This design was run with a modified .lib file in place of the original IHP SG13G2 PDK's. Gate delays, capacitances and power were changed (see the excerpt below), so these are not the results of the original IHP SG13G2. The PDK's .lef, .gds and wire RC files are unchanged.

[src/rtl/hamming_12_8_pkg.sv]
// Shared constants and decode helpers for the Hamming (12,8) SEC code:
// codeword layout is {d7..d0, p3..p0}.
package hamming_12_8_pkg;

   localparam int DATA_W = 8;
   localparam int PAR_W  = 4;
   localparam int CODE_W = 12;

   // Data bits covered by each parity bit.
   localparam logic [DATA_W-1:0] P0_MASK = 8'h5B;
   localparam logic [DATA_W-1:0] P1_MASK = 8'h6D;
   localparam logic [DATA_W-1:0] P2_MASK = 8'h8E;
   localparam logic [DATA_W-1:0] P3_MASK = 8'hF0;

   localparam logic [PAR_W-1:0] SYN_D0 = 4'd3;
   localparam logic [PAR_W-1:0] SYN_D1 = 4'd5;
   localparam logic [PAR_W-1:0] SYN_D2 = 4'd6;
   localparam logic [PAR_W-1:0] SYN_D3 = 4'd7;
   localparam logic [PAR_W-1:0] SYN_D4 = 4'd9;
   localparam logic [PAR_W-1:0] SYN_D5 = 4'd10;
   localparam logic [PAR_W-1:0] SYN_D6 = 4'd11;
   localparam logic [PAR_W-1:0] SYN_D7 = 4'd12;

   typedef enum logic [1:0] {
      SYN_NONE,
      SYN_PAR,
      SYN_DATA,
      SYN_UNC
   } syn_kind_e;

   function automatic logic [DATA_W-1:0] syn2flip(input logic [PAR_W-1:0] syn);
      logic [DATA_W-1:0] mask;
      mask = '0;
      case (syn)
         SYN_D0:  mask = 8'h01;
         SYN_D1:  mask = 8'h02;
         SYN_D2:  mask = 8'h04;
         SYN_D3:  mask = 8'h08;
         SYN_D4:  mask = 8'h10;
         SYN_D5:  mask = 8'h20;
         SYN_D6:  mask = 8'h40;
         SYN_D7:  mask = 8'h80;
         default: mask = '0;
      endcase
      return mask;
   endfunction

   function automatic syn_kind_e syn_kind(input logic [PAR_W-1:0] syn);
      syn_kind_e kind;
      case (syn)
         4'd0:                kind = SYN_NONE;
         4'd1, 4'd2, 4'd4, 4'd8:  kind = SYN_PAR;
         4'd13, 4'd14, 4'd15: kind = SYN_UNC;
         default:             kind = SYN_DATA;
      endcase
      return kind;
   endfunction

endpackage

[src/rtl/hamming_decoder_8bit_stream_if.sv]
// Valid/ready codeword input and decoded-result output of the (12,8) decoder.
interface hamming_decoder_8bit_stream_if;
   import hamming_12_8_pkg::*;

   logic              in_valid;
   logic              in_ready;
   logic [CODE_W-1:0] code_in;
   logic              out_valid;
   logic              out_ready;
   logic [DATA_W-1:0] data_out;
   logic              err_corr;
   logic              err_unc;
   logic [PAR_W-1:0]  syndrome;

   modport slave (
      input  in_valid, code_in, out_ready,
      output in_ready, out_valid, data_out, err_corr, err_unc, syndrome
   );

   modport master (
      output in_valid, code_in, out_ready,
      input  in_ready, out_valid, data_out, err_corr, err_unc, syndrome
   );

endinterface

[src/rtl/hamming_syndrome_12_8.sv]
// Combinational syndrome generator: received parity XOR parity recomputed
// from the received data field.
module hamming_syndrome_12_8
   import hamming_12_8_pkg::*;
(
   input  logic [CODE_W-1:0] code,
   output logic [PAR_W-1:0]  syndrome
);

   logic [DATA_W-1:0] data;
   logic [PAR_W-1:0]  parity;

   always_comb begin
      data   = code[CODE_W-1:PAR_W];
      parity = {^(data & P3_MASK), ^(data & P2_MASK),
                ^(data & P1_MASK), ^(data & P0_MASK)};
      syndrome = code[PAR_W-1:0] ^ parity;
   end

endmodule

[src/rtl/hamming_decoder_8bit_stream.sv]
// Two-stage pipelined Hamming (12,8) decoder with valid/ready flow control
// and saturating corrected/uncorrectable word counters.
module hamming_decoder_8bit_stream
   import hamming_12_8_pkg::*;
#(
   parameter int CNT_W = 16
) (
   input  logic                          clk,
   input  logic                          rst,
   hamming_decoder_8bit_stream_if.slave  stream,
   input  logic                          cnt_clr,
   output logic [CNT_W-1:0]              corr_cnt,
   output logic [CNT_W-1:0]              unc_cnt
);

   localparam logic [CNT_W-1:0] CNT_MAX = '1;

   logic              adv1, adv2, in_fire, out_fire;
   logic [PAR_W-1:0]  in_syn;
   syn_kind_e         s1_kind;

   // Stage 1 keeps only the data field; the parity bits live on in the syndrome.
   logic              s1_valid_q, s1_valid_d;
   logic [DATA_W-1:0] s1_data_q,  s1_data_d;
   logic [PAR_W-1:0]  s1_syn_q,   s1_syn_d;

   logic              s2_valid_q, s2_valid_d;
   logic [DATA_W-1:0] s2_data_q,  s2_data_d;
   logic              s2_corr_q,  s2_corr_d;
   logic              s2_unc_q,   s2_unc_d;
   logic [PAR_W-1:0]  s2_syn_q,   s2_syn_d;

   logic [CNT_W-1:0]  corr_cnt_q, corr_cnt_d;
   logic [CNT_W-1:0]  unc_cnt_q,  unc_cnt_d;

   hamming_syndrome_12_8 u_syn (
      .code     (stream.code_in),
      .syndrome (in_syn)
   );

   // Both handshakes are masked during reset so nothing transfers in that cycle.
   assign adv2             = ~s2_valid_q | stream.out_ready;
   assign adv1             = ~s1_valid_q | adv2;
   assign stream.in_ready  = adv1 & ~rst;
   assign stream.out_valid = s2_valid_q & ~rst;
   assign in_fire          = stream.in_valid & stream.in_ready;
   assign out_fire         = stream.out_valid & stream.out_ready;

   assign stream.data_out  = s2_data_q;
   assign stream.err_corr  = s2_corr_q;
   assign stream.err_unc   = s2_unc_q;
   assign stream.syndrome  = s2_syn_q;
   assign corr_cnt         = corr_cnt_q;
   assign unc_cnt          = unc_cnt_q;

   always_comb begin
      s1_valid_d = s1_valid_q;
      s1_data_d  = s1_data_q;
      s1_syn_d   = s1_syn_q;
      if (adv1) begin
         s1_valid_d = in_fire;
         if (in_fire) begin
            s1_data_d = stream.code_in[CODE_W-1:PAR_W];
            s1_syn_d  = in_syn;
         end
      end
   end

   always_comb begin
      s1_kind    = syn_kind(s1_syn_q);
      s2_valid_d = s2_valid_q;
      s2_data_d  = s2_data_q;
      s2_corr_d  = s2_corr_q;
      s2_unc_d   = s2_unc_q;
      s2_syn_d   = s2_syn_q;
      if (adv2) begin
         s2_valid_d = s1_valid_q;
         if (s1_valid_q) begin
            s2_data_d = s1_data_q ^ syn2flip(s1_syn_q);
            s2_corr_d = (s1_kind == SYN_PAR) || (s1_kind == SYN_DATA);
            s2_unc_d  = (s1_kind == SYN_UNC);
            s2_syn_d  = s1_syn_q;
         end
      end
   end

   // Clear takes priority over a coincident increment.
   always_comb begin
      corr_cnt_d = corr_cnt_q;
      unc_cnt_d  = unc_cnt_q;
      if (cnt_clr) begin
         corr_cnt_d = '0;
         unc_cnt_d  = '0;
      end else if (out_fire) begin
         if (s2_corr_q && corr_cnt_q != CNT_MAX) corr_cnt_d = corr_cnt_q + CNT_W'(1);
         if (s2_unc_q && unc_cnt_q != CNT_MAX)   unc_cnt_d  = unc_cnt_q + CNT_W'(1);
      end
   end

   always_ff @(posedge clk) begin
      if (rst) begin
         s1_valid_q <= 1'b0;
         s1_data_q  <= '0;
         s1_syn_q   <= '0;
         s2_valid_q <= 1'b0;
         s2_data_q  <= '0;
         s2_corr_q  <= 1'b0;
         s2_unc_q   <= 1'b0;
         s2_syn_q   <= '0;
         corr_cnt_q <= '0;
         unc_cnt_q  <= '0;
      end else begin
         s1_valid_q <= s1_valid_d;
         s1_data_q  <= s1_data_d;
         s1_syn_q   <= s1_syn_d;
         s2_valid_q <= s2_valid_d;
         s2_data_q  <= s2_data_d;
         s2_corr_q  <= s2_corr_d;
         s2_unc_q   <= s2_unc_d;
         s2_syn_q   <= s2_syn_d;
         corr_cnt_q <= corr_cnt_d;
         unc_cnt_q  <= unc_cnt_d;
      end
   end

endmodule
[src/flat_wrapper.sv]
// flat-port wrapper written by rule: the top's interface ports become plain ports
module hamming_decoder_8bit_stream_flat import hamming_12_8_pkg::*;
#(
   parameter int CNT_W = 16
)
  (clk, rst, cnt_clr, corr_cnt, unc_cnt, stream_in_valid, stream_code_in, stream_out_ready, stream_in_ready, stream_out_valid, stream_data_out, stream_err_corr, stream_err_unc, stream_syndrome);
  hamming_decoder_8bit_stream_if stream_i ();
  input  logic clk;
  input  logic rst;
  input  logic cnt_clr;
  output logic [CNT_W-1:0] corr_cnt;
  output logic [CNT_W-1:0] unc_cnt;
  input wire logic [$bits(stream_i.in_valid)-1:0] stream_in_valid;
  input wire logic [$bits(stream_i.code_in)-1:0] stream_code_in;
  input wire logic [$bits(stream_i.out_ready)-1:0] stream_out_ready;
  output wire logic [$bits(stream_i.in_ready)-1:0] stream_in_ready;
  output wire logic [$bits(stream_i.out_valid)-1:0] stream_out_valid;
  output wire logic [$bits(stream_i.data_out)-1:0] stream_data_out;
  output wire logic [$bits(stream_i.err_corr)-1:0] stream_err_corr;
  output wire logic [$bits(stream_i.err_unc)-1:0] stream_err_unc;
  output wire logic [$bits(stream_i.syndrome)-1:0] stream_syndrome;
  assign stream_i.in_valid = stream_in_valid;
  assign stream_i.code_in = stream_code_in;
  assign stream_i.out_ready = stream_out_ready;
  assign stream_in_ready = stream_i.in_ready;
  assign stream_out_valid = stream_i.out_valid;
  assign stream_data_out = stream_i.data_out;
  assign stream_err_corr = stream_i.err_corr;
  assign stream_err_unc = stream_i.err_unc;
  assign stream_syndrome = stream_i.syndrome;
  hamming_decoder_8bit_stream #(.CNT_W(CNT_W)) u_core (.clk(clk), .rst(rst), .stream(stream_i), .cnt_clr(cnt_clr), .corr_cnt(corr_cnt), .unc_cnt(unc_cnt));
endmodule
[config.mk]
export PLATFORM = ihp-sg13g2
export DESIGN_NAME = hamming_decoder_8bit_stream_flat
export DESIGN_NICKNAME = d
export VERILOG_FILES = /design/src/rtl/hamming_12_8_pkg.sv /design/src/rtl/hamming_decoder_8bit_stream_if.sv /design/src/rtl/hamming_syndrome_12_8.sv /design/src/rtl/hamming_decoder_8bit_stream.sv /design/src/flat_wrapper.sv
export SDC_FILE = /design/constraint.sdc
export NUM_CORES = 1
export LEC_CHECK = 0
export ABC_AREA = 1
export ABC_CLOCK_PERIOD_IN_PS = 1500
export BUFFER_PORTS_ARGS = -buffer_cell sg13g2_buf_2
export CORE_MARGIN = 20
export CORE_UTILIZATION = 35
export CTS_BUF_LIST = sg13g2_buf_4 sg13g2_buf_8
export DETAILED_ROUTE_END_ITERATION = 6
export HOLD_SLACK_MARGIN = 0.12
export LIB_FILES = /design/modified/sg13g2_stdcell_typ_1p20V_25C.lib
export SETUP_SLACK_MARGIN = 0.02
export SYNTH_ARGS = -nofsm -noshare
export SYNTH_HDL_FRONTEND = slang
export SYNTH_SLANG_ARGS = --single-unit
[constraint.sdc]
create_clock -name clk -period 1.5 [get_ports clk]
set_input_delay 0.075 -clock clk [delete_from_list [all_inputs] [get_ports clk]]
set_output_delay 0.075 -clock clk [all_outputs]
set_load 0.05 [all_outputs]
[ihp-sg13g2_excerpts/config.mk]
# Some lines of ihp-sg13g2/config.mk
# The design's config.mk overrides what is set with ?=.
export DONT_USE_CELLS += \
sg13g2_lgcp_1 \
sg13g2_sighold \
sg13g2_slgcp_1 \
sg13g2_dfrbp_2
export MIN_ROUTING_LAYER    ?= Metal2
export MAX_ROUTING_LAYER    ?= Metal5
[ihp-sg13g2_excerpts/tech.lef]
# Some lines of ihp-sg13g2/lef/sg13g2_tech.lef
LAYER Metal2
  TYPE ROUTING ;
  DIRECTION VERTICAL ;
  PITCH 0.48 ;
  WIDTH 0.20 ;
END Metal2
LAYER Metal3
  TYPE ROUTING ;
  DIRECTION HORIZONTAL ;
  PITCH 0.42 ;
  WIDTH 0.20 ;
END Metal3
LAYER Metal4
  TYPE ROUTING ;
  DIRECTION VERTICAL ;
  PITCH 0.48 ;
  WIDTH 0.20 ;
END Metal4
LAYER Metal5
  TYPE ROUTING ;
  DIRECTION HORIZONTAL ;
  PITCH 0.42 ;
  WIDTH 0.20 ;
END Metal5
# Some lines of ihp-sg13g2/lef/sg13g2_stdcell.lef
SITE CoreSite
  CLASS CORE ;
  SIZE 0.48 BY 3.78 ;
END CoreSite
[ihp-sg13g2_excerpts/setRC.tcl]
# Some lines of ihp-sg13g2/setRC.tcl
# Resistance in kohm and capacitance in pF, per um of wire. Final timing uses extracted values instead.
set_layer_rc -layer Metal2 -resistance 2.53519E-03 -capacitance 1.69121E-04
set_layer_rc -layer Metal3 -resistance 1.54329E-03 -capacitance 1.82832E-04
set_layer_rc -layer Metal4 -resistance 6.31424E-04 -capacitance 1.66454E-04
set_layer_rc -layer Metal5 -resistance 6.84051E-04 -capacitance 8.57431E-05
set_wire_rc -signal -resistance 2.07259E-03 -capacitance 1.73072E-04
set_wire_rc -clock -resistance 2.48603E-03 -capacitance 1.44812E-04
[ihp-sg13g2_excerpts/modified/cells.lib]
/* Modified .lib (not the original IHP SG13G2 values) */
/* An excerpt, not the whole library; the values are the modified ones that the flow read. It holds,
   for a selection of cell families, the type with the most instances after synthesis (run 1). Some
   cells of the worst setup path after layout (run 1) are included. Delay tables are given for some
   arcs of that path, cut to the rows and columns near its slews and loads. Of an arc's conditions,
   only those that set its delay on the path are kept. Further tables are examples, with their first
   few index points only. Other cells, attributes and tables are omitted. */
/* /design/modified/sg13g2_stdcell_typ_1p20V_25C.lib (modified) */
library (sg13g2_stdcell_typ_1p20V_25C) {
  delay_model : table_lookup;
  capacitive_load_unit (1,pf);
  leakage_power_unit : "1pW";
  time_unit : "1ns";
  voltage_unit : "1V";
  nom_voltage : 1.2;
  power_lut_template (POWER_7x7ds1) {
    variable_1 : input_transition_time;
    variable_2 : total_output_net_capacitance;
  }
  lu_table_template (TIMING_DELAY_7x7ds1) {
    variable_1 : input_net_transition;
    variable_2 : total_output_net_capacitance;
  }
  power_lut_template (passive_POWER_7x1ds1) {
    variable_1 : input_transition_time;
  }
  cell (sg13g2_a21oi_1) {
    area : 9.072;
    cell_leakage_power : 175.15;
    pin (Y) {
      direction : "output";
      function : "!((A1*A2)+B1)";
      timing () {
        related_pin : "B1";
        timing_sense : negative_unate;
        timing_type : combinational;
        when : "(A1 * !A2)";
        cell_rise (TIMING_DELAY_7x7ds1) {
          index_1 ("0.0186, 0.0966");
          index_2 ("0.001, 0.0234");
          values ( \
            "0.0340739, 0.136969", \
            "0.0550351, 0.164102" \
          );
        }
      }
    }
    pin (A1) {
      direction : "input";
      capacitance : 0.00262211;
    }
    pin (A2) {
      direction : "input";
      capacitance : 0.00265306;
    }
    pin (B1) {
      direction : "input";
      capacitance : 0.00250411;
    }
  }
  cell (sg13g2_and2_1) {
    area : 9.072;
    cell_leakage_power : 227.056;
    pin (X) {
      direction : "output";
      function : "(A*B)";
      timing () {
        related_pin : "A";
        timing_sense : positive_unate;
        timing_type : combinational;
        cell_rise (TIMING_DELAY_7x7ds1) {
          index_1 ("0.0186, 0.0966, 0.174");
          index_2 ("0.001, 0.0234");
          values ( \
            "0.0497231, 0.101311", \
            "0.0738654, 0.126184", \
            "0.0897082, 0.142646" \
          );
        }
      }
    }
    pin (A) {
      direction : "input";
      capacitance : 0.00274596;
    }
    pin (B) {
      direction : "input";
      capacitance : 0.00273901;
    }
  }
  cell (sg13g2_buf_1) {
    area : 7.2576;
    cell_leakage_power : 111.42;
    pin (X) {
      direction : "output";
      function : "A";
    }
    pin (A) {
      direction : "input";
      capacitance : 0.00183335;
    }
  }
  cell (sg13g2_buf_2) {
    area : 9.072;
    pin (X) {
      direction : "output";
      function : "A";
      timing () {
        related_pin : "A";
        timing_sense : positive_unate;
        timing_type : combinational;
        cell_rise (TIMING_DELAY_7x7ds1) {
          index_1 ("0.0186, 0.0966");
          index_2 ("0.001, 0.0468");
          values ( \
            "0.0476581, 0.107272", \
            "0.0794821, 0.140015" \
          );
        }
      }
    }
    pin (A) {
      direction : "input";
      capacitance : 0.0021216;
    }
  }
  cell (sg13g2_dfrbpq_1) {
    area : 48.9888;
    cell_leakage_power : 781.089;
    pin (Q) {
      direction : "output";
      function : "IQ";
      timing () {
        related_pin : "CLK";
        timing_sense : non_unate;
        timing_type : rising_edge;
        cell_rise (TIMING_DELAY_7x7ds1) {
          index_1 ("0.0186, 0.0966, 0.174");
          index_2 ("0.001, 0.0234, 0.039");
          values ( \
            "0.109418, 0.155089, 0.18541", \
            "0.135718, 0.181791, 0.212194", \
            "0.153686, 0.199675, 0.23007" \
          );
        }
      }
    }
    pin (CLK) {
      direction : "input";
      capacitance : 0.00271429;
      internal_power () {
        rise_power (passive_POWER_7x1ds1) {
          index_1 ("0.0186, 0.0966");
          values ( \
            "0.010384, 0.0100209" \
          );
        }
      }
    }
    pin (D) {
      direction : "input";
      capacitance : 0.00139123;
    }
    pin (RESET_B) {
      direction : "input";
      capacitance : 0.00498493;
    }
    ff (IQ,IQN) {
      clear : "RESET_B'";
      clocked_on : "CLK";
      next_state : "D";
    }
  }
  cell (sg13g2_inv_1) {
    area : 5.4432;
    cell_leakage_power : 117.186;
    pin (Y) {
      direction : "output";
      function : "!(A)";
      timing () {
        related_pin : "A";
        timing_sense : negative_unate;
        timing_type : combinational;
        cell_rise (TIMING_DELAY_7x7ds1) {
          index_1 ("0.0186, 0.0966");
          index_2 ("0.001, 0.0234, 0.039");
          values ( \
            "0.0168631, 0.0696155, 0.105072", \
            "0.0326634, 0.104451, 0.14132" \
          );
        }
      }
    }
    pin (A) {
      direction : "input";
      capacitance : 0.0028101;
    }
  }
  cell (sg13g2_nand2_1) {
    area : 7.2576;
    cell_leakage_power : 118.619;
    pin (Y) {
      direction : "output";
      function : "!(A*B)";
    }
    pin (A) {
      direction : "input";
      capacitance : 0.00245304;
    }
    pin (B) {
      direction : "input";
      capacitance : 0.0025314;
    }
  }
  cell (sg13g2_nand2b_1) {
    area : 9.072;
    pin (Y) {
      direction : "output";
      function : "!(!A_N*B)";
      timing () {
        related_pin : "A_N";
        timing_sense : positive_unate;
        timing_type : combinational;
        cell_rise (TIMING_DELAY_7x7ds1) {
          index_1 ("0.0186, 0.0966");
          index_2 ("0.001, 0.0234");
          values ( \
            "0.030733, 0.0693622", \
            "0.0504102, 0.0893762" \
          );
        }
      }
    }
    pin (A_N) {
      direction : "input";
      capacitance : 0.00190585;
    }
    pin (B) {
      direction : "input";
      capacitance : 0.00257156;
    }
  }
  cell (sg13g2_nor2_1) {
    area : 7.2576;
    cell_leakage_power : 106.971;
    pin (Y) {
      direction : "output";
      function : "!(A+B)";
      timing () {
        related_pin : "B";
        timing_sense : negative_unate;
        timing_type : combinational;
        cell_rise (TIMING_DELAY_7x7ds1) {
          index_1 ("0.0186, 0.0966");
          index_2 ("0.001, 0.0234");
          values ( \
            "0.019494, 0.0923362", \
            "0.0320751, 0.111753" \
          );
        }
      }
      internal_power () {
        related_pin : "B";
        rise_power (POWER_7x7ds1) {
          index_1 ("0.0186, 0.0966");
          index_2 ("0.001, 0.0234");
          values ( \
            "0.00201821, 0.00239569", \
            "0.00194284, 0.00216684" \
          );
        }
      }
    }
    pin (A) {
      direction : "input";
      capacitance : 0.00279743;
    }
    pin (B) {
      direction : "input";
      capacitance : 0.00268554;
    }
  }
  cell (sg13g2_o21ai_1) {
    area : 9.072;
    cell_leakage_power : 110.177;
    pin (Y) {
      direction : "output";
      function : "!((A1+A2)*B1)";
      timing () {
        related_pin : "B1";
        timing_sense : negative_unate;
        timing_type : combinational;
        when : "(!A1 * A2)";
        cell_fall (TIMING_DELAY_7x7ds1) {
          index_1 ("0.0186, 0.0966, 0.174");
          index_2 ("0.001, 0.0234");
          values ( \
            "0.0207621, 0.0852863", \
            "0.0348967, 0.112135", \
            "0.0424024, 0.135087" \
          );
        }
      }
    }
    pin (A1) {
      direction : "input";
      capacitance : 0.00266352;
    }
    pin (A2) {
      direction : "input";
      capacitance : 0.00263907;
    }
    pin (B1) {
      direction : "input";
      capacitance : 0.00253561;
    }
  }
  cell (sg13g2_or2_1) {
    area : 9.072;
    cell_leakage_power : 108.001;
    pin (X) {
      direction : "output";
      function : "(A+B)";
      timing () {
        related_pin : "A";
        timing_sense : positive_unate;
        timing_type : combinational;
        cell_rise (TIMING_DELAY_7x7ds1) {
          index_1 ("0.0186, 0.0966");
          index_2 ("0.001, 0.0234, 0.039");
          values ( \
            "0.030438, 0.0660641, 0.089518", \
            "0.0505064, 0.0864151, 0.109898" \
          );
        }
      }
    }
    pin (A) {
      direction : "input";
      capacitance : 0.001975;
    }
    pin (B) {
      direction : "input";
      capacitance : 0.0018377;
    }
  }
  cell (sg13g2_tiehi) {
    area : 7.2576;
    cell_leakage_power : 94.0671;
    pin (L_HI) {
      direction : "output";
      function : "1";
    }
  }
  cell (sg13g2_xnor2_1) {
    area : 14.5152;
    cell_leakage_power : 198.662;
    pin (Y) {
      direction : "output";
      function : "!(A^B)";
      timing () {
        related_pin : "A";
        timing_sense : non_unate;
        timing_type : combinational;
        cell_rise (TIMING_DELAY_7x7ds1) {
          index_1 ("0.0186, 0.0966, 0.174");
          index_2 ("0.001, 0.0234, 0.039");
          values ( \
            "0.0348135, 0.119306, 0.176862", \
            "0.0524402, 0.139893, 0.197683", \
            "0.0633902, 0.157675, 0.215964" \
          );
        }
      }
      internal_power () {
        related_pin : "B";
        rise_power (POWER_7x7ds1) {
          index_1 ("0.0186, 0.0966");
          index_2 ("0.001, 0.0234, 0.039");
          values ( \
            "0.00469325, 0.00467374, 0.00456727", \
            "0.00449431, 0.00458732, 0.00456472" \
          );
        }
      }
    }
    pin (A) {
      direction : "input";
      capacitance : 0.00680237;
    }
    pin (B) {
      direction : "input";
      capacitance : 0.00615686;
    }
  }
}
(results with the modified .lib)
# Yosys cells after proc, flatten, opt, wreduce, memory -nomap -nowiden
# Memory sizes are Yosys's and may differ from the RTL's. A register that Yosys moved wholly into a read port is not among the register bits.
# Cells that the tools add are included.
[op_classes]
n_addsub = 2
n_eq_ne = 5
mux = 6
n_bitwise = 11
reduce_logical = 12
[op_table]
columns = ["cell", "count"]
rows = [
  ["adder 16 x 1 -> 16 bit, second input constant", 2],
  ["inequality test 16 bit, second input constant", 2],
  ["parity 8 bit", 4],
  ["two-way mux 4 bit", 4],
  ["two-way mux 8 bit", 2],
  ["AND reduction 2 bit", 4],
  ["XOR 8 bit", 1],
  ["bitwise AND 1 bit", 4],
  ["equality test 2 bit, second input constant", 2],
  ["XOR 4 bit", 1],
  ["inverter 1 bit", 3],
  ["equality test 2 x 1 -> 1 bit, second input constant", 1],
  ["logical AND 1 bit", 2],
  ["OR 1 bit", 2],
  ["OR reduction 2 bit", 1],
  ["logical OR 1 bit", 1],
]
[totals]
reg_bits = 60
rom_bits = 160
input_bits = 17
output_inout_bits = 48
word_cells = 48
n_memories = 2
[mem_list]
columns = ["memory", "words", "word_bits", "rd", "rd_clocked_by_memory_dff", "write_ports", "line_no", "rtl"]
rows = [
  ["(name not given)", 16, 8, 1, 1, 0, "hamming_12_8_pkg.sv:34", "case (syn)"],
  ["(name not given)", 16, 2, 1, 1, 0, "hamming_12_8_pkg.sv:50", "case (syn)"],
]

# Depth between registers and ports, before layout
# Gate-level depths: netlist (run 1).
[logic_depth]
depth_word = 8
depth_mapped = 13
depth_no_buf = 13

# By module
# From an unflattened synthesis (run 1), not the netlist that was laid out.
[unflattened]
cells_unflattened = 495
area_unflattened_um2 = 6976.3
[modules_own_cells]
columns = ["module", "n_inst", "cells_each", "area_per_inst_um2", "seq_area_each_um2"]
rows = [
  ["hamming_decoder_8bit_stream", 1, 419, 6330.4, 3429.2],
  ["hamming_syndrome_12_8", 1, 76, 645.9, 0.0],
]

# Worst setup path after synthesis (run 1)
# No wires, ideal clock.
[synth_timing]
path_type = "reg2reg"
startpoint = "register u_core.unc_cnt_q[3], in the netlist u_core.unc_cnt[3]"
endpoint = "register u_core.unc_cnt_q[12], in the netlist u_core.unc_cnt[12]"
setup_time_ns = 0.079
t_arrival_ns = 0.819
required_ns = 1.421
slack_ns = 0.602
stages_incl_launch_ff = 12
path_buffers = 1
period_less_slack_ns = 0.898
cell_sequence = "dfrbpq_1 > inv_4 > nor3_2 > nand4_1 > nor3_2 > nand3_1 > nor3_2 > nand3_1 > buf_4 > nand3_1 > nand2_2 > nor2_2"
[synth_between]
elab_chain_len = 3
word_cells_on_any_way = 4
classes_between = "1 x add/sub; 1 x eq/ne; 2 x reduce/logical"
[synth_lines]
columns = ["element", "line_no", "rtl"]
rows = [
  ["start, declared", "hamming_decoder_8bit_stream.sv:34", "logic [CNT_W-1:0] unc_cnt_q, unc_cnt_d;"],
  ["start signal, assigned", "hamming_decoder_8bit_stream.sv:122", "unc_cnt_q <= unc_cnt_d;"],
  ["parallel branches: the longest is 3 deep, another holds adder 16 x 1 -> 16 bit", "--", ""],
]
# Parallel ways; which one is timed is not known.
# A chain may end at the register's enable or synchronous reset.

# Final worst setup path (run 1)
[layout_timing]
startpoint = "input port stream_out_ready"
endpoint = "register u_core.s2_corr_q, in the netlist u_core.stream.err_corr"
[layout_between]
elab_chain_len = 2
[layout_lines]
columns = ["element", "line_no", "rtl"]
rows = [
  ["start, declared", "flat_wrapper.sv:15", "input wire logic [$bits(stream_i.out_ready)-1:0] stream_out_ready;"],
  ["OR 1 bit", "hamming_decoder_8bit_stream.sv:42", "assign adv2 = ~s2_valid_q | stream.out_ready;"],
  ["AND reduction 2 bit (no line)", "--", ""],
  ["end signal, assigned", "hamming_decoder_8bit_stream.sv:118", "s2_corr_q <= s2_corr_d;"],
  ["end, declared", "hamming_decoder_8bit_stream.sv:29", "logic s2_corr_q, s2_corr_d;"],
]
# Every way passes these cells.

# Cells and area after synthesis (run 1), for the excerpt's cell types
[synth_cells_by_type]
columns = ["lib_cell", "count", "total_area_um2"]
rows = [
  ["dfrbpq_1", 70, 3429.2],
  ["nor2_1", 55, 399.2],
  ["nand2_1", 46, 333.8],
  ["inv_1", 45, 244.9],
  ["a21oi_1", 28, 254.0],
  ["xnor2_1", 27, 391.9],
  ["o21ai_1", 27, 244.9],
  ["buf_1", 10, 72.6],
  ["nand2b_1", 8, 72.6],
  ["and2_1", 3, 27.2],
  ["buf_2", 1, 9.1],
  ["or2_1", 1, 9.1],
  ["tiehi", 1, 7.3],
  ["other types (13)", 82, 816.4],
  ["all cells", 404, 6312.3],
]

# Cell delays on the worst setup path of the routed design (run 1)
# With extracted wires. A load is pins plus wire; the timer also models wire resistance, so a delay can differ from the table's value at that load.
[layout_path_start]
path_type = "in2reg"
port_arrival_ns = 0.0750
[layout_path_arcs]
columns = ["lib_cell", "arc", "edge_in_out", "input_wire_delay_ns", "input_transition_ns", "load_pF", "cell_delay_ns", "out_arrival_ns"]
rows = [
  ["dlygate4sd3_1", "A->X", "rise->rise", 0.0000, 0.0001, 0.0036, 0.2927, 0.3677],
  ["buf_2", "A->X", "rise->rise", 0.0000, 0.0311, 0.0102, 0.0648, 0.4325],
  ["nand2b_1", "A_N->Y", "rise->rise", 0.0002, 0.0274, 0.0114, 0.0509, 0.4836],
  ["nand2_1", "A->Y", "rise->fall", 0.0001, 0.0343, 0.0269, 0.0863, 0.5701],
  ["inv_1", "A->Y", "fall->rise", 0.0006, 0.0940, 0.0215, 0.0970, 0.6677],
  ["buf_1", "A->X", "rise->rise", 0.0001, 0.0878, 0.0305, 0.1400, 0.8078],
  ["o21ai_1", "B1->Y", "rise->fall", 0.0002, 0.1108, 0.0063, 0.0552, 0.8632],
  ["a21oi_1", "B1->Y", "fall->rise", 0.0000, 0.0418, 0.0036, 0.0524, 0.9157],
  ["a21oi_1", "B1->Y", "rise->fall", 0.0000, 0.0456, 0.0032, 0.0276, 0.9433],
  ["nor2_1", "B->Y", "fall->rise", 0.0000, 0.0341, 0.0041, 0.0323, 0.9757],
  ["dlygate4sd3_1", "A->X", "rise->rise", 0.0000, 0.0297, 0.0038, 0.3065, 1.2822],
]
[layout_capture]
t_arrival_ns = 1.2823
required_ns = 1.6699
slack_ns = 0.3876

(results with the modified .lib)
==> results.py, run 1 <==
metrics = {
    "placed_design": {
        "place_inst": 541,
        "hpwl_um": 8860,
        "port_buffers": 64,
        "placed_cell_area_mm2": 0.00741,
        "dpl_worst_slack_ps": 464,
        "place_congestion": 0.525,
    },
    "outcome": {
        "failed_checks": "max-fanout violations",
        "outcome": "finished with violations",
    },
    "worst_setup_path": {
        "crit_type": "in -> reg",
        "max_stage_delay_ps": 310,
        "critPathCaptureType": "register",
        "crit_required_ps": 1670,
        "path_cells": "dlygate4sd3_1 -> buf_2 -> nand2b_1 -> nand2_1 -> inv_1 -> buf_1 -> o21ai_1 -> a21oi_1 -> a21oi_1 -> nor2_1 -> dlygate4sd3_1",
        "critical_path.slowest_cell": "dlygate4sd3_1",
        "cp_num_buf_inv": 5,
        "critPathArrivalTime_ps": 1280,
        "start_kind": "primary input",
        "cp_max_fo": 7,
        "path_delay_family": "buffers and inverters",
    },
    "logic_synthesis": {
        "ys_seq_area_frac": 0.543,
        "yosysWarnings": 1,
        "synth.area.top_cells": "dfrbpq_1 54%, nor2_1 6.3%, xnor2_1 6.2%",
        "netlist_area_mm2": 0.00631,
        "synth_seq_cells": 70,
        "yosysTopAreaCell": "dfrbpq_1",
        "syn_inst": 404,
        "synth_area_per_cell_um2": 15.6,
        "yosys.cell_types.count": 26,
        "yosysTopAreaCellShare": 0.543,
    },
    "cts": {
        "numClockSinks": 70,
        "cts.clk_slew.worst_paths_ps": 30,
        "clockBufferDepth": 2,
        "cts-root-buf": "buf_4",
        "cts_tree": "built",
        "numCtsBuffers": 17,
        "postCtsHoldBufs": 17,
        "post-cts-setup-buffers": 0,
        "htree_levels": 4,
        "postCtsResizedCells": 0,
        "clock_latency_ps": 250,
    },
    "layout": {
        "drive_above_1_share": 0.157,
        "final_core_util": 0.473,
        "fin_nets": 594,
        "antenna_cells": 0,
        "ff_latch_area_mm2": 0.00343,
        "syn2layout_area_growth_pct": 28.9,
        "final_area_mm2": 0.00814,
        "instances_no_fill": 585,
        "multi_input_area_mm2": 0.00252,
        "fillers": 1027,
        "final_cell_mix": "70 x dfrbpq_1, 70 x tiehi, 64 x buf_2",
    },
    "floorplanning": {
        "initial_utilization": 0.367,
        "num_io_pins": 65,
        "core_mm2": 0.0172,
        "die-area_mm2": 0.0304,
        "die_h_um": 174,
        "nWellTaps": 0,
        "num_rows": 34,
        "die_x_um": 174,
    },
    "pwr": {
        "powerDensity_mw_per_mm2": 462,
        "ir_drop_mv": 7.55,
        "total_power_mw": 3.76,
        "p_leak_nw": 947,
    },
    "grt": {
        "grt_pass1_wl_um": 18600,
        "grt-ovfl-total": 0,
        "grt_pass1_vias": 2950,
        "gr-usage-all-layers": 0.0538,
        "antenna_found_initial": 0,
        "grt_max_degree": 17,
    },
    "sta": {
        "timing.fmax_ghz": 0.899,
        "setup_viol": 0,
        "slew_headroom": 0.941,
        "rsz0062_at_grt": "false",
        "drv_fanout": 1,
        "finalHoldViolCount": 0,
        "finalCritPeriodShare": 0.742,
        "worst_slack_ps": 388,
        "finClkSkew_ps": 2.37,
        "hold-worst-slack_ps": 196,
        "fin_setup_tns_ps": 0,
        "tightest_slew_ps": 148,
        "period_needed_ps": 1110,
        "finalMaxSlewViolations": 0,
    },
    "drt": {
        "routedWlPerCell_um": 19.6,
        "drc": 0,
        "wirelength_um": 11400,
        "via_per_inst": 5.00,
        "num_vias": 2924,
        "first_pass_iters": 4,
        "antenna_left": 0,
        "drtIter0Drc": 103,
    },
    "flow_run": {
        "maxCapViolCount": 0,
    },
    "min_path": {
        "hold_class": "reg -> reg",
    },
}
## synth_stat cells
master,instances
nand2_1,46
a22oi_1,1
nor3_2,5
nor2_1,55
inv_4,1
nand4_1,4
dfrbpq_1,70
buf_2,1
xnor2_1,27
nor3_1,15
or2_1,1
nand2_2,2
o21ai_1,27
a21o_1,1
a21oi_1,28
nand3_1,31
and2_1,3
tiehi,1
nor2_2,2
nor2b_1,16
buf_4,1
inv_1,45
buf_1,10
nand2b_1,8
inv_2,1
xor2_1,2
## per-layer routing
layer | up-vias | part of all wire | global-route usage | routed length [um]
Metal5 | - | 0.0017 | 0 | 19
Metal2 | 1245 | 0.55 | 0.140 | 6330
Metal3 | 41 | 0.43 | 0.0823 | 4880
Metal1 | 1635 | - | - | -
Metal4 | 3 | 0.019 | 0.000296 | 217
## power by group
part           internal (mW)  switching (mW)  total, mW
combinational         0.0878           0.178      0.266
sequential              2.47          0.0232       2.49
clock                  0.506           0.489      0.996
## cell families after synthesis
group	share of synthesized area
and+or+nand+nor	0.249
other	0.00115
buffers and inverters	0.0569
xor gates and xnor gates	0.0667
DFF	0.543
AOI/OAI and AO/OA	0.0828
## final timing paths
check / from / end / slack [ps] / depth (start not counted)
setup / recovery: stream_out_ready / u_core.stream.err_corr$_SDFFE_PP0P_ / 390 / 11
setup reg to reg: u_core.unc_cnt[0]$_SDFFE_PP0P_ / u_core.unc_cnt[4]$_SDFFE_PP0P_ / 460 / 10
hold / removal: u_core.corr_cnt[13]$_SDFFE_PP0P_ / u_core.corr_cnt[13]$_SDFFE_PP0P_ / 200 / 2
hold reg to reg: u_core.corr_cnt[13]$_SDFFE_PP0P_ / u_core.corr_cnt[13]$_SDFFE_PP0P_ / 200 / 2
## final cells by class
class / instances / share of cell area
Clock buffer: 17 / 0.0482
Sequential cell: 70 / 0.421
Timing Repair Buffer: 97 / 0.120
Inverter: 47 / 0.0323
Tie cell: 70 / 0.0624
Multi-Input combinational cell: 274 / 0.309
Clock inverter: 10 / 0.00669
## worst min-delay path, stage by stage, from the launching register on
cell and delay (ps):
dfrbpq_1 130, nor2_1 30, nor3_1 20
No activity file was read; power rests on OpenSTA's default activity.
==> inputs of run 2 (changes only) <==
--- a/config.mk
+++ b/config.mk
@@ -5,8 +5,8 @@
 export SDC_FILE = /design/constraint.sdc
 export NUM_CORES = 1
 export LEC_CHECK = 0
-export ABC_AREA = 1
-export ABC_CLOCK_PERIOD_IN_PS = 1500
+export ABC_AREA = 0
+export ABC_CLOCK_PERIOD_IN_PS = 1100
 export BUFFER_PORTS_ARGS = -buffer_cell sg13g2_buf_2
 export CORE_MARGIN = 20
 export CORE_UTILIZATION = 35
==> constraint.sdc (replaced) <==
create_clock -name clk -period 1.1 [get_ports clk]
set_input_delay 0.055 -clock clk [delete_from_list [all_inputs] [get_ports clk]]
set_output_delay 0.055 -clock clk [all_outputs]
set_load 0.05 [all_outputs]
(results with the modified .lib)
==> results.py, run 2 <==
metrics = {
    "outcome": {
        "outcome": "finished with violations",
        "failed_checks": "max-fanout violations",
    },
    "drt": {
        "metal2_length_um": 6090,
        "drc": 0,
        "first_pass_iters": 4,
        "num_vias": 2638,
        "routedWlPerCell_um": 20.4,
        "dr_wl_metal4_um": 31,
        "wirelength_um": 11000,
        "highest_layer": "Metal4",
        "via_per_inst": 4.89,
        "drtIter0Drc": 103,
        "dr_wl_metal3_um": 4850,
        "antenna_left": 0,
    },
    "sta": {
        "tightest_slew_ps": 207,
        "finClkSkew_ps": 8.33,
        "slew_headroom": 0.917,
        "period_needed_ps": 987,
        "rsz0062_at_grt": "false",
        "finalMaxSlewViolations": 0,
        "hold-worst-slack_ps": 127,
        "finalCritPeriodShare": 0.897,
        "fin_setup_tns_ps": 0,
        "timing.fmax_ghz": 1.01,
        "setup_viol": 0,
        "finalHoldViolCount": 0,
        "drv_fanout": 1,
    },
    "logic_synthesis": {
        "yosys.cell_types.count": 30,
        "yosysTopAreaCellShare": 0.552,
        "yosysMostFrequentCell": "dfrbpq_1",
        "ys_seq_area_frac": 0.552,
        "syn_inst": 357,
        "ys.flop_type": "dfrbpq_1",
        "netlist_area_mm2": 0.00621,
        "ys_top_cells_by_count": "70 x dfrbpq_1, 64 x nor2_1, 37 x xnor2_1, 30 x nand2_1, 22 x a21oi_1",
        "synth_seq_cells": 70,
        "yosysTopAreaCell": "dfrbpq_1",
        "yosysWarnings": 1,
        "synth_area_per_cell_um2": 17.4,
        "synth.area.top_cells": "dfrbpq_1 55%, xnor2_1 8.7%, nor2_1 7.5%",
    },
    "grt": {
        "antenna_found_initial": 0,
        "grt_pass1_vias": 2730,
        "grt_pass1_wl_um": 17600,
        "gr-usage-all-layers": 0.0511,
        "grt_max_degree": 17,
        "grt-ovfl-total": 0,
    },
    "pwr": {
        "p_leak_nw": 943,
        "powerDensity_mw_per_mm2": 638,
        "total_power_mw": 5.14,
        "ir_drop_mv": 6.18,
    },
    "worst_setup_path": {
        "crit_required_ps": 1270,
        "critical_path.slowest_cell": "dlygate4sd3_1",
        "crit_top_cell": "dlygate4sd3_1",
        "start_kind": "primary input",
        "critPathArrivalTime_ps": 1150,
        "crit_type": "in -> reg",
        "reg2reg_depth": 6,
        "r2r_end": "u_core.corr_cnt[7]$_SDFFE_PP0P_",
        "path_cells": "dlygate4sd3_1 -> buf_2 -> nand3b_1 -> or3_1 -> nor3_1 -> xnor2_1 -> nor2_1 -> dlygate4sd3_1",
        "path_delay_family": "buffers and inverters",
        "ff2ff_setup_slack_ps": 160,
        "r2r-start": "u_core.corr_cnt[0]$_SDFFE_PP0P_",
        "cp_num_buf_inv": 3,
        "cp_max_fo": 8,
        "max_stage_delay_ps": 310,
        "critPathCaptureType": "register",
    },
    "min_path": {
        "hold_depth": 6,
        "hold_class": "in -> reg",
        "hold_start": "stream_code_in[3]",
    },
    "cts": {
        "clock_latency_ps": 250,
        "cts.clk_slew.worst_paths_ps": 30,
        "cts-root-buf": "buf_4",
        "htree_levels": 4,
        "clockBufferDepth": 2,
        "postCtsResizedCells": 0,
        "post-cts-setup-buffers": 0,
        "cts_tree": "built",
        "numCtsBuffers": 17,
        "numClockSinks": 70,
    },
    "placed_design": {
        "placed_cell_area_mm2": 0.00728,
        "port_buffers": 64,
        "place_inst": 492,
        "place_congestion": 0.537,
        "hpwl_um": 8630,
    },
    "floorplanning": {
        "initial_utilization": 0.363,
        "die-area_mm2": 0.0300,
        "nWellTaps": 0,
        "num_io_pins": 65,
        "num_rows": 34,
        "die_x_um": 173,
        "die_h_um": 173,
        "core_mm2": 0.0171,
    },
    "layout": {
        "final_area_mm2": 0.00805,
        "final_cell_mix": "70 x dfrbpq_1, 70 x tiehi, 65 x buf_2",
        "syn2layout_area_growth_pct": 29.8,
        "fillers": 1010,
        "instances_no_fill": 539,
        "antenna_cells": 0,
        "drive_above_1_share": 0.156,
        "fin_nets": 548,
    },
    "flow_run": {
        "maxCapViolCount": 0,
    },
}
## run 2: cell types whose count changed after synthesis, moves of 5 or more
| cell | before | now |
|---|---|---|
| a21oi_1 | 28 | 22 |
| inv_1 | 45 | 13 |
| nand2_1 | 46 | 30 |
| nand2b_1 | 8 | 13 |
| nand3_1 | 31 | 14 |
| nor2_1 | 55 | 64 |
| nor2b_1 | 16 | 5 |
| nor4_1 | 0 | 6 |
| o21ai_1 | 27 | 10 |
| xnor2_1 | 27 | 37 |
| xor2_1 | 2 | 15 |
## run 2: worst reg2reg max path: cells and delay by family (launching register included)
| kind | cells | stage delay, ps |
|---|---|---|
| buffers and inverters | 1 | 310 |
| DFF | 1 | 160 |
| and+or+nand+nor | 4 | 310 |
| xor gates and xnor gates | 1 | 70 |
## run 2: routing by layer
metal   up-vias  global-route usage
Metal1     1516                   -
Metal2     1114               0.129
Metal3        8              0.0813
Metal4        0                   0
Metal5        -                   0
## run 2: final cells by class
cell class / count / area [um^2] / area share
clock inverters: 10 / 54.4 / 0.00676
tie cells: 70 / 508 / 0.0631
inverters: 13 / 70.8 / 0.00879
multi-input cells: 259 / 2570 / 0.320
clock buffers: 17 / 392 / 0.0487
repair buffers: 100 / 1030 / 0.127
flip-flops and latches: 70 / 3430 / 0.426
## run 2: how the worst max path moves through the flow
stage | depth (start not counted) | startpoint | endpoint | slack [ps]
2_1_floorplan | 7 | u_core.unc_cnt[1]$_SDFFE_PP0P_ | u_core.unc_cnt[12]$_SDFFE_PP0P_ | 250
3_3_place_gp | 7 | rst | u_core.unc_cnt[12]$_SDFFE_PP0P_ | 320
3_5_place_dp | 8 | stream_code_in[10] | u_core.s1_kind[1]$_DFF_P_ | 270
4_1_cts | 8 | rst | u_core.corr_cnt[7]$_SDFFE_PP0P_ | 110
5_1_grt | 8 | rst | u_core.corr_cnt[7]$_SDFFE_PP0P_ | 80
6_report | 8 | rst | u_core.corr_cnt[7]$_SDFFE_PP0P_ | 110
## run 2: what timing repair did
item / in CTS / in global routing
hold buffers: 20 / 0
hold endpoints to repair: 48 / 0
endpoints found under the setup margin: 0 / 0
## run 2: logic make-up (layout without fill, tap and decap cells)
family | count (synthesis) | after routing | synth area share
DFF | 70 | 70 | 0.552
buffers and inverters | 27 | 140 | 0.0316
other | 1 | 70 | 0.00117
xor gates and xnor gates | 52 | 52 | 0.122
AOI/OAI and AO/OA | 35 | 35 | 0.0535
and+or+nand+nor | 169 | 169 | 0.231
muxes | 3 | 3 | 0.00877
## run 2: power by group
group / internal, mW / switching [mW]
Sequential: 3.37 / 0.0418
Combinational: 0.141 / 0.245
Clock: 0.690 / 0.656
Total: 4.20 / 0.942
## run 2: metrics by stage
stage | setup slack, ps | utilization
3_3_place_gp | 315 | 0.426
2_1_floorplan | 247 | -
5_1_grt | 79.0 | 0.471
4_1_cts | 109 | 0.471
6_report | 113 | 0.471
3_5_place_dp | 274 | 0.426
==> inputs of run 3 (changes only) <==
--- a/config.mk
+++ b/config.mk
@@ -14,6 +14,7 @@
 export DETAILED_ROUTE_END_ITERATION = 6
 export HOLD_SLACK_MARGIN = 0.12
 export LIB_FILES = /design/modified/sg13g2_stdcell_typ_1p20V_25C.lib
+export MAX_ROUTING_LAYER = Metal4
 export SETUP_SLACK_MARGIN = 0.02
 export SYNTH_ARGS = -nofsm -noshare
 export SYNTH_HDL_FRONTEND = slang
(results with the modified .lib)
==> results.py, run 3 (same netlist as run 2, synthesis figures left out) <==
metrics = {
    "outcome": {
        "outcome": "finished with violations",
        "failed_checks": "max-fanout violations",
    },
    "worst_setup_path": {
        "crit_type": "in -> reg",
        "reg2reg_depth": 6,
        "crit_required_ps": 1270,
        "critPathArrivalTime_ps": 1150,
        "r2r_end": "u_core.corr_cnt[7]$_SDFFE_PP0P_",
        "start_kind": "primary input",
        "cp_max_fo": 8,
        "r2r-start": "u_core.corr_cnt[2]$_SDFFE_PP0P_",
        "critPathCaptureType": "register",
        "ff2ff_setup_slack_ps": 170,
    },
    "layout": {
        "drive_above_1_share": 0.156,
        "fin_nets": 548,
        "final_cell_mix": "70 x dfrbpq_1, 70 x tiehi, 65 x buf_2",
        "antenna_cells": 0,
        "syn2layout_area_growth_pct": 29.8,
    },
    "sta": {
        "timing.fmax_ghz": 1.01,
        "rsz0062_at_grt": "false",
        "fin_setup_tns_ps": 0,
        "finalHoldViolCount": 0,
        "hold-worst-slack_ps": 128,
        "finalMaxSlewViolations": 0,
        "setup_viol": 0,
        "slew_headroom": 0.915,
        "finalCritPeriodShare": 0.896,
        "period_needed_ps": 985,
        "finClkSkew_ps": 7.81,
        "tightest_slew_ps": 213,
        "drv_fanout": 1,
    },
    "cts": {
        "postCtsHoldBufs": 20,
        "cts-root-buf": "buf_4",
        "post-cts-setup-buffers": 0,
        "clockBufferDepth": 2,
        "clock_latency_ps": 250,
        "htree_levels": 4,
        "postCtsResizedCells": 0,
        "numClockSinks": 70,
        "cts_tree": "built",
        "cts.clk_slew.worst_paths_ps": 30,
        "numCtsBuffers": 17,
    },
    "grt": {
        "grt_max_degree": 17,
        "grt-ovfl-total": 0,
        "grt_pass1_wl_um": 17700,
        "gr-usage-all-layers": 0.0711,
        "antenna_found_initial": 0,
        "grt_pass1_vias": 2763,
    },
    "pwr": {
        "powerDensity_mw_per_mm2": 638,
        "switching_share": 0.183,
        "combPwrFrac": 0.075,
        "p_clk_frac": 0.262,
        "internal-power_mw": 4.20,
        "ir_drop_mv": 6.18,
        "p_seq_frac": 0.663,
        "p_leak_nw": 943,
        "p_sw_uw": 943,
    },
    "drt": {
        "wirelength_um": 11000,
        "metal2_length_um": 6070,
        "first_pass_iters": 4,
        "dr_wl_metal3_um": 4870,
        "antenna_left": 0,
        "num_vias": 2634,
        "dr_wl_metal4_um": 38,
        "via_per_inst": 4.89,
        "drc": 0,
        "drtIter0Drc": 86,
        "routedWlPerCell_um": 20.4,
    },
    "floorplanning": {
        "nWellTaps": 0,
        "num_rows": 34,
        "die-area_mm2": 0.0300,
        "core_mm2": 0.0171,
        "die_x_um": 173,
        "die_h_um": 173,
        "num_io_pins": 65,
        "initial_utilization": 0.363,
    },
    "min_path": {
        "hold_start": "stream_code_in[3]",
        "hold_depth": 6,
        "hold_class": "in -> reg",
    },
    "placed_design": {
        "place_congestion": 0.668,
        "port_buffers": 64,
        "hpwl_um": 8630,
    },
    "flow_run": {
        "maxCapViolCount": 0,
    },
}
[run 3: cell counts in the layout (fill, tap and decap cells not counted)]
Identical to the previous run, type by type.
[run 3: how the worst max path moves through the flow]
stage / startpoint / to / slack (ps) / cells after the start
after floorplan: u_core.unc_cnt[1]$_SDFFE_PP0P_ / u_core.unc_cnt[12]$_SDFFE_PP0P_ / 250 / 7
after global placement: rst / u_core.unc_cnt[12]$_SDFFE_PP0P_ / 320 / 7
after detailed placement: stream_code_in[10] / u_core.s1_kind[1]$_DFF_P_ / 270 / 8
after CTS: rst / u_core.corr_cnt[7]$_SDFFE_PP0P_ / 110 / 8
after global routing: rst / u_core.corr_cnt[7]$_SDFFE_PP0P_ / 80 / 8
final: rst / u_core.corr_cnt[7]$_SDFFE_PP0P_ / 110 / 8
[run 3: metrics by stage]
stage                     instance area, um^2  std cells  setup WS (ps)  utilization  power [mW]
after floorplan                          6710        426            247            -        3.70
after global placement                   7280        492            315        0.426        3.79
after detailed placement                 7280        492            274        0.426        3.80
after CTS                                8050        539            109        0.471        5.20
after global routing                     8050        539           79.0        0.471        5.36
final                                    8050        539            115        0.471        5.14
[run 3: power groups by stage]
stage	Clock (mW)	Sequential, mW	Combinational (mW)
4_1_cts	1.41	3.41	0.385
2_1_floorplan	0	3.46	0.236
3_3_place_gp	0	3.44	0.353
5_1_grt	1.51	3.42	0.433
6_report	1.35	3.41	0.386
3_5_place_dp	0	3.44	0.359
[run 3: worst max-delay path: stages]
cell,delay [ps]
dlygate4sd3_1,300
buf_2,90
nand3b_1,110
or3_1,110
nor3_1,90
xnor2_1,70
nor2_1,20
dlygate4sd3_1,310
[run 3: metal layers]
| metal | part of all wire | global-route usage | up-vias |
|---|---|---|---|
| Metal1 | - | - | 1516 |
| Metal2 | 0.55 | 0.129 | 1108 |
| Metal5 | 0 | - | - |
| Metal3 | 0.44 | 0.0814 | 10 |
| Metal4 | 0.0035 | 0 | 0 |
[run 3: cell type report]
type                            count  area (um^2)
Clock inverter                     10         54.4
Tie cell                           70          508
Fill cell                        1010         9030
Sequential cell                    70         3430
Clock buffer                       17          392
Multi-Input combinational cell    259         2570
Timing Repair Buffer              100         1030
Inverter                           13         70.8
